<file path="config.mk">
export PLATFORM = ihp-sg13g2
export DESIGN_NAME = spi_display_rx
export DESIGN_NICKNAME = d
export VERILOG_FILES = /design/src/rtl/spi_display_pkg.sv /design/src/rtl/spi_rx_sync.sv /design/src/rtl/spi_display_rx.sv
export SDC_FILE = /design/constraint.sdc
export NUM_CORES = 1
export LEC_CHECK = 0
export BUFFER_PORTS_ARGS = -buffer_cell sg13g2_buf_1
export CORE_MARGIN = 30
export CORE_UTILIZATION = 48
export CTS_BUF_LIST = sg13g2_buf_8
export DETAILED_ROUTE_END_ITERATION = 10
export PLACE_DENSITY = 0.74
export SLEW_MARGIN = 20
export SYNTH_ARGS = -nofsm -noshare
export SYNTH_HDL_FRONTEND = slang
export SYNTH_SLANG_ARGS = --single-unit
</file>
<file path="constraint.sdc">
create_clock -name Clock -period 1.3 [get_ports Clock]
set_input_delay 0.26 -clock Clock [delete_from_list [all_inputs] [get_ports Clock]]
set_output_delay 0.26 -clock Clock [all_outputs]
set_load 0.02 [all_outputs]
</file>
<file path="src/rtl/spi_display_pkg.sv">
// rtl/spi_display_pkg.sv - shared types for the display-link receiver
package spi_display_pkg;
  localparam int DISP_DATA_W = 8;

  typedef enum logic {RX_IDLE, RX_SHIFT} rx_state_e;

  typedef struct packed {
    logic                   is_data;
    logic [DISP_DATA_W-1:0] data;
  } disp_byte_t;
endpackage

</file>
<file path="src/rtl/spi_rx_sync.sv">
// rtl/spi_rx_sync.sv - single-bit multi-flop synchroniser with selectable reset value
module spi_rx_sync #(
  parameter int   SYNC_STAGES = 2,
  parameter logic RESET_VAL   = 1'b0
) (
  input  logic clk_i,
  input  logic rst_i,
  input  logic d_i,
  output logic q_o
);
  logic [SYNC_STAGES-1:0] ff_q;

  always_ff @(posedge clk_i or posedge rst_i) begin
    if (rst_i) ff_q <= {SYNC_STAGES{RESET_VAL}};
    else       ff_q <= {ff_q[SYNC_STAGES-2:0], d_i};
  end

  assign q_o = ff_q[SYNC_STAGES-1];
endmodule

</file>
<file path="src/rtl/spi_display_rx.sv">
// rtl/spi_display_rx.sv - display-link SPI mode-0 receiver; SPI_DISPLAY_RX_FIFO_EN selects FIFO output stage
module spi_display_rx
  import spi_display_pkg::*;
#(
  parameter int SYNC_STAGES = 2,
  parameter int DATA_W      = DISP_DATA_W,
  parameter int FIFO_DEPTH  = 4
) (
  input  logic              Clock,
  input  logic              Reset,
  input  logic              SCLK,
  input  logic              SDIN,
  input  logic              DnC,
  input  logic              nCS,
  output logic [DATA_W-1:0] RxData,
  output logic              RxIsData,
  output logic              RxValid,
  input  logic              RxReady,
  input  logic              ClearStatus,
  output logic              Overflow,
  output logic              FrameError,
  output logic              Busy
);
  localparam int CNT_W = $clog2(DATA_W);
  localparam logic [CNT_W-1:0] CNT_LAST = CNT_W'(DATA_W - 1);

  logic s_sclk, s_sdin, s_dnc, s_ncs;

  spi_rx_sync #(.SYNC_STAGES(SYNC_STAGES), .RESET_VAL(1'b0)) u_sync_sclk (
    .clk_i(Clock), .rst_i(Reset), .d_i(SCLK), .q_o(s_sclk));
  spi_rx_sync #(.SYNC_STAGES(SYNC_STAGES), .RESET_VAL(1'b0)) u_sync_sdin (
    .clk_i(Clock), .rst_i(Reset), .d_i(SDIN), .q_o(s_sdin));
  spi_rx_sync #(.SYNC_STAGES(SYNC_STAGES), .RESET_VAL(1'b0)) u_sync_dnc (
    .clk_i(Clock), .rst_i(Reset), .d_i(DnC), .q_o(s_dnc));
  spi_rx_sync #(.SYNC_STAGES(SYNC_STAGES), .RESET_VAL(1'b1)) u_sync_ncs (
    .clk_i(Clock), .rst_i(Reset), .d_i(nCS), .q_o(s_ncs));

  logic                sclk_q;
  rx_state_e           state_q;
  logic [CNT_W-1:0]    cnt_q;
  logic [DATA_W-1:0]   shift_q;
  logic                done_q;
  logic [DATA_W:0]     done_byte_q;
  logic                frame_err_q;
  logic                ovf_q;

  logic                rise, last;
  logic [DATA_W-1:0]   shifted;
  logic [CNT_W-1:0]    cnt_d;

  assign rise    = s_sclk & ~sclk_q;
  assign last    = rise && (cnt_q == CNT_LAST);
  assign shifted = {shift_q[DATA_W-2:0], s_sdin};
  assign cnt_d   = last ? '0 : (rise ? cnt_q + CNT_W'(1) : cnt_q);

  // A rise in the same cycle as nCS release is consumed before the release is judged.
  always_ff @(posedge Clock or posedge Reset) begin
    if (Reset) begin
      sclk_q      <= 1'b0;
      state_q     <= RX_IDLE;
      cnt_q       <= '0;
      shift_q     <= '0;
      done_q      <= 1'b0;
      done_byte_q <= '0;
      frame_err_q <= 1'b0;
    end else begin
      sclk_q      <= s_sclk;
      done_q      <= 1'b0;
      frame_err_q <= 1'b0;
      case (state_q)
        RX_IDLE: begin
          cnt_q <= '0;
          if (!s_ncs) state_q <= RX_SHIFT;
        end
        RX_SHIFT: begin
          if (rise) shift_q <= shifted;
          cnt_q <= cnt_d;
          if (last) begin
            done_q      <= 1'b1;
            done_byte_q <= {s_dnc, shifted};
          end
          if (s_ncs) begin
            state_q     <= RX_IDLE;
            frame_err_q <= (cnt_d != '0);
          end
        end
      endcase
    end
  end

  logic pop, push, full, ovf_set;
  assign pop     = RxValid && RxReady;
  assign push    = done_q && (!full || pop);
  assign ovf_set = done_q && full && !pop;

`ifdef SPI_DISPLAY_RX_FIFO_EN
  localparam int AW = $clog2(FIFO_DEPTH);

  logic [DATA_W:0] mem_q [FIFO_DEPTH];
  logic [AW:0]     wr_q, rd_q;

  assign full                = (wr_q[AW] != rd_q[AW]) && (wr_q[AW-1:0] == rd_q[AW-1:0]);
  assign RxValid             = (wr_q != rd_q);
  assign {RxIsData, RxData}  = mem_q[rd_q[AW-1:0]];

  always_ff @(posedge Clock or posedge Reset) begin
    if (Reset) begin
      wr_q <= '0;
      rd_q <= '0;
      for (int i = 0; i < FIFO_DEPTH; i++) mem_q[i] <= '0;
    end else begin
      if (push) begin
        mem_q[wr_q[AW-1:0]] <= done_byte_q;
        wr_q                <= wr_q + 1'b1;
      end
      if (pop) rd_q <= rd_q + 1'b1;
    end
  end
`else
  logic [DATA_W:0] hold_q;
  logic            valid_q;

  assign full               = valid_q;
  assign RxValid            = valid_q;
  assign {RxIsData, RxData} = hold_q;

  always_ff @(posedge Clock or posedge Reset) begin
    if (Reset) begin
      hold_q  <= '0;
      valid_q <= 1'b0;
    end else if (push) begin
      hold_q  <= done_byte_q;
      valid_q <= 1'b1;
    end else if (pop) begin
      valid_q <= 1'b0;
    end
  end
`endif

  always_ff @(posedge Clock or posedge Reset) begin
    if (Reset)            ovf_q <= 1'b0;
    else if (ovf_set)     ovf_q <= 1'b1;
    else if (ClearStatus) ovf_q <= 1'b0;
  end

  assign Overflow   = ovf_q;
  assign FrameError = frame_err_q;
  assign Busy       = (state_q == RX_SHIFT);
endmodule

</file>
==> impl_metrics.toml, run 1 <==
[run_status]
status = "completed"

[clock_network]
h-tree-depth = 3
cts_setup_buffers = 0
numCtsBuffers = 9
hold_buffers = 0
cts_tree = "built"
cts_resized = 0
clk_pin_slew_ps = 30
insertion_delay_ps = 170
clkSinkCount = 42
cts.path.max_buffers = 2
cts_root_buf = "buf_8"

[power]
peakVddDrop_mv = 4.11
p_int_mw = 2.47
pwr-share-seq = 0.669
power.switching_uw = 396
p_per_area_nw_per_um2 = 885
pwr-share-comb = 0.038
switching_share = 0.138
clkPwrFrac = 0.293
p_leak_nw = 179

[global_route]
grt_overflow = 0
grt_pass1_vias = 858
grt_max_degree = 9
grt_pass1_wl_um = 5570
grt_antenna_before_repair = 0
grt_usage = 0.0292

[detailed_routing]
drc = 0
ant_nets = 0
wire_per_inst_um = 25.4
first_iter_violations = 28
drt_wl_total_um = 3500
vias = 761
routed_via_density = 5.51
first_pass_iters = 4

[layout]
synthToLayoutAreaGrowth_pct = 15.4
n_antenna_cell = 0
layout-drive-gt1-share = 0.138
nNetsFinal = 142
final_util = 0.565

[timing]
slew_headroom = 0.913
fmax_ghz = 0.965
finalCritPeriodShare = 0.797
setup_violations = 0
finClkSkew_ps = 2.18
layout_min_cycle_time_ps = 1040
finalSetupTns_ps = 0
tightestPinTransition_ps = 217
drv_slew = 0
holdWs_ps = 173
rsz0062_at_grt = "no"
hold_viol_final = 0
drv_fanout = 0

[die]
nWellTaps = 0
coreArea_um2 = 5730
die_w_um = 136
die_h_um = 136
start_util = 0.490
dieArea_um2 = 18600
rows = 20
num_io_pins = 21

[synth]
synth.distinct_cells = 19
ys_ff_latch = 42
netlist_area_um2 = 2810
synth-warning-count = 1
seq_area_frac_synth = 0.733
syn_inst = 96
synth_fp_nets = 104
avgSynthCellArea_um2 = 29.2

[placed_design]
io_buffer_count = 20
hpwl_um = 2730
gp_congestion = 0.505

[setup_path]
end_kind = "register"
rrSetupSlack_ps = 260
reg2reg_to = "done_byte_q[0]"
path_max_fanout = 8
path_class = "reg -> reg"
r2r_cells = 4
critPathCapture = "done_byte_q[0]"
r2r-start = "cnt_q[0]"
crit_arrival_ps = 1090
critPathRequiredTime_ps = 1350
critPathLaunch = "cnt_q[0]"
startpoint_type = "register"

[job]
cap_viol_max_count = 0

[worst_hold_path]
hold_path.class = "in -> reg"
[routing by layer]
| layer | vias up | track usage | wire length [um] |
|---|---|---|---|
| Metal5 | - | 0 | 0 |
| Metal4 | 0 | 0 | 2 |
| Metal3 | 2 | 0.0478 | 1590 |
| Metal2 | 313 | 0.0714 | 1910 |
| Metal1 | 446 | - | - |
[sequential cells by signal, indices dropped and copies added, names as in the netlist]
name,flops
Overflow,1
hold_q,9
sclk_q,1
u_sync_sdin.ff_q,2
cnt_q,3
done_q,1
u_sync_ncs.ff_q,2
shift_q,7
done_byte_q,9
RxValid,1
u_sync_sclk.ff_q,2
Busy,1
FrameError,1
u_sync_dnc.ff_q,2
[cells in the mapped netlist]
cell type | n | area, um2
dfrbpq_1 | 42 | 2060
nor3_1 | 1 | 9.07
xor2_1 | 2 | 29.0
buf_4 | 1 | 14.5
inv_1 | 4 | 21.8
mux2_1 | 18 | 327
o21ai_1 | 3 | 27.2
nor2_1 | 2 | 14.5
buf_2 | 1 | 9.07
or3_1 | 1 | 12.7
a21oi_1 | 2 | 18.1
mux2_2 | 7 | 140
buf_8 | 1 | 23.6
nand3b_1 | 2 | 25.4
nand2b_1 | 3 | 27.2
nand3_1 | 1 | 9.07
nand2_1 | 3 | 21.8
nor2b_1 | 1 | 9.07
nor2_2 | 1 | 10.9
[cell type report]
| class | count | area, um2 |
|---|---|---|
| clock buffer | 9 | 212 |
| clock inverter | 6 | 32.7 |
| fill | 280 | 2490 |
| inverter | 4 | 21.8 |
| multi-input combinational | 47 | 680 |
| sequential | 42 | 2060 |
| timing repair buffer | 30 | 236 |
[stage by stage]
| stage | cell area (um2) | total power [mW] | setup slack (ps) | std cells |
|---|---|---|---|---|
| after detailed placement | 3000 | 2.05 | 226 | 123 |
| after floorplan | 2810 | 2.01 | 100 | 96 |
| final | 3240 | 2.87 | 264 | 138 |
| after CTS | 3240 | 2.90 | 248 | 138 |
| after global routing | 3240 | 2.95 | 204 | 138 |
| after global placement | 3000 | 2.04 | 270 | 123 |
[worst min-delay path by stage]
stage | from | end | slack, ps | depth (start not counted)
global route | SDIN | u_sync_sdin.ff_q[0] | 160 | 1
floorplan | u_sync_dnc.ff_q[0] | u_sync_dnc.ff_q[1] | 180 | 0
global placement | u_sync_sclk.ff_q[0] | u_sync_sclk.ff_q[1] | 190 | 0
CTS | SDIN | u_sync_sdin.ff_q[0] | 160 | 1
detailed placement | u_sync_sclk.ff_q[0] | u_sync_sclk.ff_q[1] | 190 | 0
finish | SDIN | u_sync_sdin.ff_q[0] | 170 | 1
[power by group through the flow]
stage	clock network [mW]	registers, mW	logic [mW]
CTS	0.866	1.92	0.111
global route	0.901	1.93	0.119
finish	0.841	1.92	0.109
floorplan	0	1.92	0.0870
global placement	0	1.93	0.108
detailed placement	0	1.94	0.110
[critical path, stage by stage (launching register included)]
cell      delay [ps]
dfrbpq_1         230
nand3_1          140
nor2_2           220
buf_1            160
mux2_1           170
[placed cells by master, fill, tap and decap left out]
| master | instances |
|---|---|
| dfrbpq_1 | 42 |
| buf_1 | 28 |
| mux2_1 | 18 |
| inv_1 | 10 |
| buf_8 | 10 |
| mux2_2 | 7 |
| nand2b_1 | 3 |
| o21ai_1 | 3 |
| nand2_1 | 3 |
| nand3b_1 | 2 |
| xor2_1 | 2 |
| nor2_1 | 2 |
| a21oi_1 | 2 |
| nand3_1 | 1 |
| nor2_2 | 1 |
| or3_1 | 1 |
| nor3_1 | 1 |
| nor2b_1 | 1 |
| buf_2 | 1 |
[logic make-up after synthesis]
logic type,share of synthesized area
AO/OA/AOI/OAI,0.0162
XOR/XNOR,0.0103
buffers and inverters,0.0246
flip-flops,0.733
multiplexers,0.166
AND/OR/NAND/NOR,0.0498
No activity file was read; power rests on OpenSTA's default activity.
==> inputs of run 2 (changes only) <==
--- a/config.mk
+++ b/config.mk
@@ -5,12 +5,13 @@
 export SDC_FILE = /design/constraint.sdc
 export NUM_CORES = 1
 export LEC_CHECK = 0
+export ABC_AREA = 1
 export BUFFER_PORTS_ARGS = -buffer_cell sg13g2_buf_1
 export CORE_MARGIN = 30
 export CORE_UTILIZATION = 48
 export CTS_BUF_LIST = sg13g2_buf_8
 export DETAILED_ROUTE_END_ITERATION = 10
-export PLACE_DENSITY = 0.74
+export PLACE_DENSITY = 0.77
 export SLEW_MARGIN = 20
 export SYNTH_ARGS = -nofsm -noshare
 export SYNTH_HDL_FRONTEND = slang
==> constraint.sdc (replaced) <==
create_clock -name Clock -period 0.95 [get_ports Clock]
set_input_delay 0.19 -clock Clock [delete_from_list [all_inputs] [get_ports Clock]]
set_output_delay 0.19 -clock Clock [all_outputs]
set_load 0.02 [all_outputs]
==> run 2 against run 1 <==
Synthesized area rose by 1.4%. Core utilization rose by 2.1 points. Register-to-register slack got worse by 200 ps. First-iteration DRC count rose by 100%. Worst hold slack got worse by 72 ps. Sequential cell count did not move. Global-route usage rose by 0.050 points. Critical path type unchanged. Critical endpoint is now done_byte_q[3].
==> impl_metrics.toml, run 2 <==
[run_status]
status = "completed"

[power]
peakVddDrop_mv = 7.48
clkPwrFrac = 0.302
pwr-share-seq = 0.668
p_int_mw = 3.26
switching_share = 0.142
p_leak_nw = 170
p_per_area_nw_per_um2 = 1120
pwr-share-comb = 0.030
power.switching_uw = 541

[setup_path]
r2r_cells = 8
crit_arrival_ps = 930
startpoint_type = "register"
critPathRequiredTime_ps = 1000
path_max_fanout = 8
end_kind = "register"
path_class = "reg -> reg"

[clock_network]
clk_pin_slew_ps = 30
cts.path.max_buffers = 2
h-tree-depth = 3
cts_root_buf = "buf_8"
hold_buffers = 0
insertion_delay_ps = 170
numCtsBuffers = 9
clkSinkCount = 42
cts_tree = "built"

[die]
start_util = 0.493
rows = 20
coreArea_um2 = 5770
die_w_um = 137
dieArea_um2 = 18800
die_h_um = 137
num_io_pins = 21
nWellTaps = 0

[global_route]
grt_usage = 0.0297
grt_pass1_wl_um = 6170
grt_max_degree = 9
grt_overflow = 0
grt_pass1_vias = 969
grt_antenna_before_repair = 0

[placed_design]
io_buffer_count = 20
gp_congestion = 0.511
dpl-instance-area_um2 = 3120
hpwl_um = 3050

[timing]
finalCritPeriodShare = 0.931
finClkSkew_ps = 2.40
fmax_ghz = 1.13
drv_fanout = 0
finalSetupTns_ps = 0
hold_viol_final = 0
setup_violations = 0
drv_slew = 0
layout_min_cycle_time_ps = 885
tightestPinTransition_ps = 212
slew_headroom = 0.915

[detailed_routing]
first_pass_iters = 3
ant_nets = 0
drt_wl_total_um = 3900
wire_per_inst_um = 22.0
first_iter_violations = 57
routed_via_density = 5.50
drc = 0
vias = 973

[layout]
layout_commonest_cell = "dfrbpq_1"
n_antenna_cell = 0
fill_cells = 298
layout-drive-gt1-share = 0.130
multi_input_area_um2 = 689
fin_area_um2 = 3380
seq_area_um2 = 2060
largestRegisters = "done_byte_q: 9 flops, hold_q: 9 flops, shift_q: 7 flops"
synthToLayoutAreaGrowth_pct = 18.9
layout_common_cells = "dfrbpq_1, buf_1, nand2_1"
nNetsFinal = 181

[synth]
synthTopCellsByCount = "dfrbpq_1, nand2_1, inv_1, nand3_1, mux2_1"
synth_top_area_share = 0.723
netlist_area_um2 = 2850
ys_top_cells_by_area = "dfrbpq_1, nand2_1, mux2_1"
avgSynthCellArea_um2 = 22.2
seq_area_frac_synth = 0.723
syn_inst = 128
synth_top_area_cell = "dfrbpq_1"
ys_ff_latch = 42
ys_dominant_reg_cell = "dfrbpq_1"
synth.distinct_cells = 18
synth_fp_nets = 136
synth-warning-count = 1
yosysMostFrequentCell = "dfrbpq_1"

[job]
cap_viol_max_count = 0

[worst_hold_path]
holdPathStages = 1
hold_path.class = "in -> reg"
run 2: changes by cell type after synthesis, sizes merged, moves of 2 or more:
| cell | previous run | this run |
|---|---|---|
| nand3b | 2 | 0 |
| inv | 4 | 13 |
| xor2 | 2 | 0 |
| nand2 | 3 | 28 |
| a21oi | 2 | 5 |
| mux2 | 25 | 10 |
| nand3 | 1 | 11 |
run 2: cell families after synthesis:
logic type      Yosys count  synth area share
compound gates            9            0.0287
xor+xnor                  1           0.00510
buf+inv                  16            0.0363
flops                    42             0.723
mux                      10            0.0637
simple gates             50             0.143
run 2: timing repair:
action / CTS / global route
resized for setup: 0 / 2
endpoints found under the hold margin: 0 / 0
setup endpoints to repair: 0 / 11
setup buffers: 0 / 2
run 2: per-layer routing:
| layer | vias up | track usage | wire, um |
|---|---|---|---|
| Metal5 | - | 0 | 0 |
| Metal4 | 0 | 0 | 21 |
| Metal3 | 4 | 0.0500 | 1740 |
| Metal2 | 425 | 0.0709 | 2130 |
| Metal1 | 544 | - | - |
run 2: worst paths after layout:
kind,start,end,slack [ps]
setup / recovery,u_sync_sclk.ff_q[1],done_byte_q[3],70
hold / removal,SDIN,u_sync_sdin.ff_q[0],100
setup reg to reg,u_sync_sclk.ff_q[1],done_byte_q[3],70
hold reg to reg,u_sync_dnc.ff_q[0],u_sync_dnc.ff_q[1],190
max in group asynchronous,Reset,hold_q[2],390
min in group asynchronous,Reset,shift_q[6],270
run 2: critical path, stage by stage, from the launching register on:
cell and delay (ps):
dfrbpq_1 220, inv_4 40, nor2_2 50, nand4_1 90
buf_2 110, inv_4 30, buf_2 100, nand3_1 80
nand2_1 50
run 2: layout make-up:
type | count | share of cell area
multi-input combinational | 70 | 0.204
sequential | 42 | 0.608
clock inverter | 6 | 0.00965
inverter | 13 | 0.0247
timing repair buffer | 37 | 0.0912
clock buffer | 9 | 0.0627
run 2: power groups by stage:
stage               combinational, mW  sequential [mW]  clock (mW)
floorplan                      0.0731             2.54           0
global placement                0.110             2.55           0
detailed placement              0.115             2.56           0
CTS                             0.117             2.54        1.17
global route                    0.131             2.54        1.23
finish                          0.115             2.54        1.15
run 2: metrics by stage:
| stage | std cells | util | hold slack [ps] | power, mW | setup slack [ps] |
|---|---|---|---|---|---|
| after global placement | 160 | 0.540 | 186 | 2.66 | 88.1 |
| after floorplan | 128 | - | 184 | 2.62 | 74.1 |
| final | 177 | 0.586 | 101 | 3.80 | 65.3 |
| after detailed placement | 160 | 0.540 | 188 | 2.67 | 48.9 |
| after global routing | 177 | 0.586 | 87.5 | 3.90 | -0.000888 |
| after CTS | 175 | 0.583 | 94.2 | 3.82 | 27.8 |
==> inputs of run 3 (changes only) <==
--- a/config.mk
+++ b/config.mk
@@ -6,10 +6,10 @@
 export NUM_CORES = 1
 export LEC_CHECK = 0
 export ABC_AREA = 1
+export ABC_CLOCK_PERIOD_IN_PS = 950
 export BUFFER_PORTS_ARGS = -buffer_cell sg13g2_buf_1
 export CORE_MARGIN = 30
 export CORE_UTILIZATION = 48
-export CTS_BUF_LIST = sg13g2_buf_8
 export DETAILED_ROUTE_END_ITERATION = 10
 export PLACE_DENSITY = 0.77
 export SLEW_MARGIN = 20
==> run 3 against run 2 <==
Largest power group unchanged. Clock-buffer cell count unchanged. Fmax about the same. Clock skew increased by 1.9 ps. Cell area down 2.1%. Critical endpoint is now shift_q[6]. Sequential cell count is the same. Combinational power barely moved. Sequential power barely moved. Highest routed layer unchanged. Critical path type unchanged. Global-route usage is 0.14 points higher. Routed wire length up 0.87%.
==> impl_metrics.toml, run 3 (same netlist as run 2, synthesis figures left out) <==
[die]
nWellTaps = 0
die_h_um = 137
start_util = 0.493
coreArea_um2 = 5770
die_w_um = 137
num_io_pins = 21
rows = 20
dieArea_um2 = 18800

[timing]
fmax_ghz = 1.13
drv_fanout = 0
setup_violations = 0
layout_min_cycle_time_ps = 884
tightestPinTransition_ps = 218
finalCritPeriodShare = 0.931
finalSetupTns_ps = 0
drv_slew = 0
rsz0062_at_grt = "no"
slew_headroom = 0.913
holdWs_ps = 42.9
hold_viol_final = 0
finClkSkew_ps = 4.26

[placed_design]
io_buffer_count = 20
dpl-instance-area_um2 = 3120
hpwl_um = 3050
gp_congestion = 0.511

[global_route]
grt_usage = 0.0311
grt_overflow = 0
grt_max_degree = 9
grt_pass1_vias = 981
grt_antenna_before_repair = 0
grt_pass1_wl_um = 6290

[worst_hold_path]
hold_path.class = "in -> reg"
holdPathStages = 1
hold_path_end = "u_sync_sdin.ff_q[0]"
hp-start = "SDIN"

[detailed_routing]
drc = 0
wl_metal3_um = 1750
wire_per_inst_um = 22.2
routed_via_density = 5.56
metal2_length_um = 2110
dr_wl_metal4_um = 76
vias = 984
ant_nets = 0
first_iter_violations = 63
drt_wl_total_um = 3930
first_pass_iters = 4

[setup_path]
end_kind = "register"
path_class = "reg -> reg"
r2r-start = "u_sync_sclk.ff_q[1]"
crit_arrival_ps = 990
reg2reg_to = "shift_q[6]"
rrSetupSlack_ps = 70
r2r_cells = 6
startpoint_type = "register"
critPathRequiredTime_ps = 1050
path_max_fanout = 4

[layout]
layout_commonest_cell = "dfrbpq_1"
nNetsFinal = 181
largestRegisters = "done_byte_q: 9 flops, hold_q: 9 flops, shift_q: 7 flops"
n_antenna_cell = 0
layout_common_cells = "dfrbpq_1, buf_1, nand2_1"
fill_cells = 304
fin_area_um2 = 3310
final_util = 0.574
synthToLayoutAreaGrowth_pct = 16.3
layout-drive-gt1-share = 0.141

[clock_network]
cts_root_buf = "buf_4"
clkSinkCount = 42
cts.path.max_buffers = 2
h-tree-depth = 3
cts_tree = "built"
clk_pin_slew_ps = 40
hold_buffers = 0
numCtsBuffers = 9
insertion_delay_ps = 220

[job]
cap_viol_max_count = 0

[run_status]
status = "completed"

[power]
p_per_area_nw_per_um2 = 1030
peakVddDrop_mv = 5.37
p_leak_nw = 172
==> run 3: worst max-delay path, cell delays in order (launching register included) <==
cell      delay (ps)
dfrbpq_1         220
inv_4             30
nor2_2            50
buf_1            110
nand2_2           80
buf_1            120
mux2_1           150
==> run 3: timing repair <==
action                     4_1_cts  5_1_grt
setup endpoints to repair        1       13
setup buffers                    0        2
gates cloned                     0        0
resized for setup                1        4
==> run 3: cell type report <==
class                   count  area [um2]  area share
clock inverters             6        32.7     0.00986
repair buffers             37         316      0.0953
multi-input cells          70         689       0.208
inverters                  13        83.5      0.0252
flip-flops and latches     42        2060       0.622
clock buffers               9         131      0.0395
==> run 3: worst max path at each step <==
stage,from,to,slack (ps),cells past startpoint
floorplan,u_sync_sclk.ff_q[1],done_byte_q[0],70,7
global placement,u_sync_sclk.ff_q[1],shift_q[0],90,7
detailed placement,u_sync_sclk.ff_q[1],done_byte_q[2],50,7
CTS,Busy,Busy,20,2
global route,u_sync_sclk.ff_q[1],done_byte_q[0],7,8
finish,u_sync_sclk.ff_q[1],shift_q[6],70,6
==> run 3: metal layers <==
| layer | GRT usage | vias to the layer above | part of all wire |
|---|---|---|---|
| Metal1 | - | 541 | - |
| Metal2 | 0.0759 | 422 | 0.54 |
| Metal3 | 0.0511 | 21 | 0.44 |
| Metal4 | 0 | 0 | 0.019 |
| Metal5 | 0 | - | 0 |
==> run 3: stage by stage <==
stage          worst slack, ps  total power [mW]  cells
2_1_floorplan             74.1              2.62    128
3_3_place_gp              88.1              2.66    160
3_5_place_dp              48.9              2.67    160
4_1_cts                   19.5              3.42    175
5_1_grt                   6.56              3.51    177
6_report                  65.8              3.40    177
==> run 3: power breakdown <==
part | internal, mW | total [mW] | switching, mW
Sequential | 2.49 | 2.53 | 0.0384
Clock | 0.367 | 0.752 | 0.385
Combinational | 0.0504 | 0.116 | 0.0659
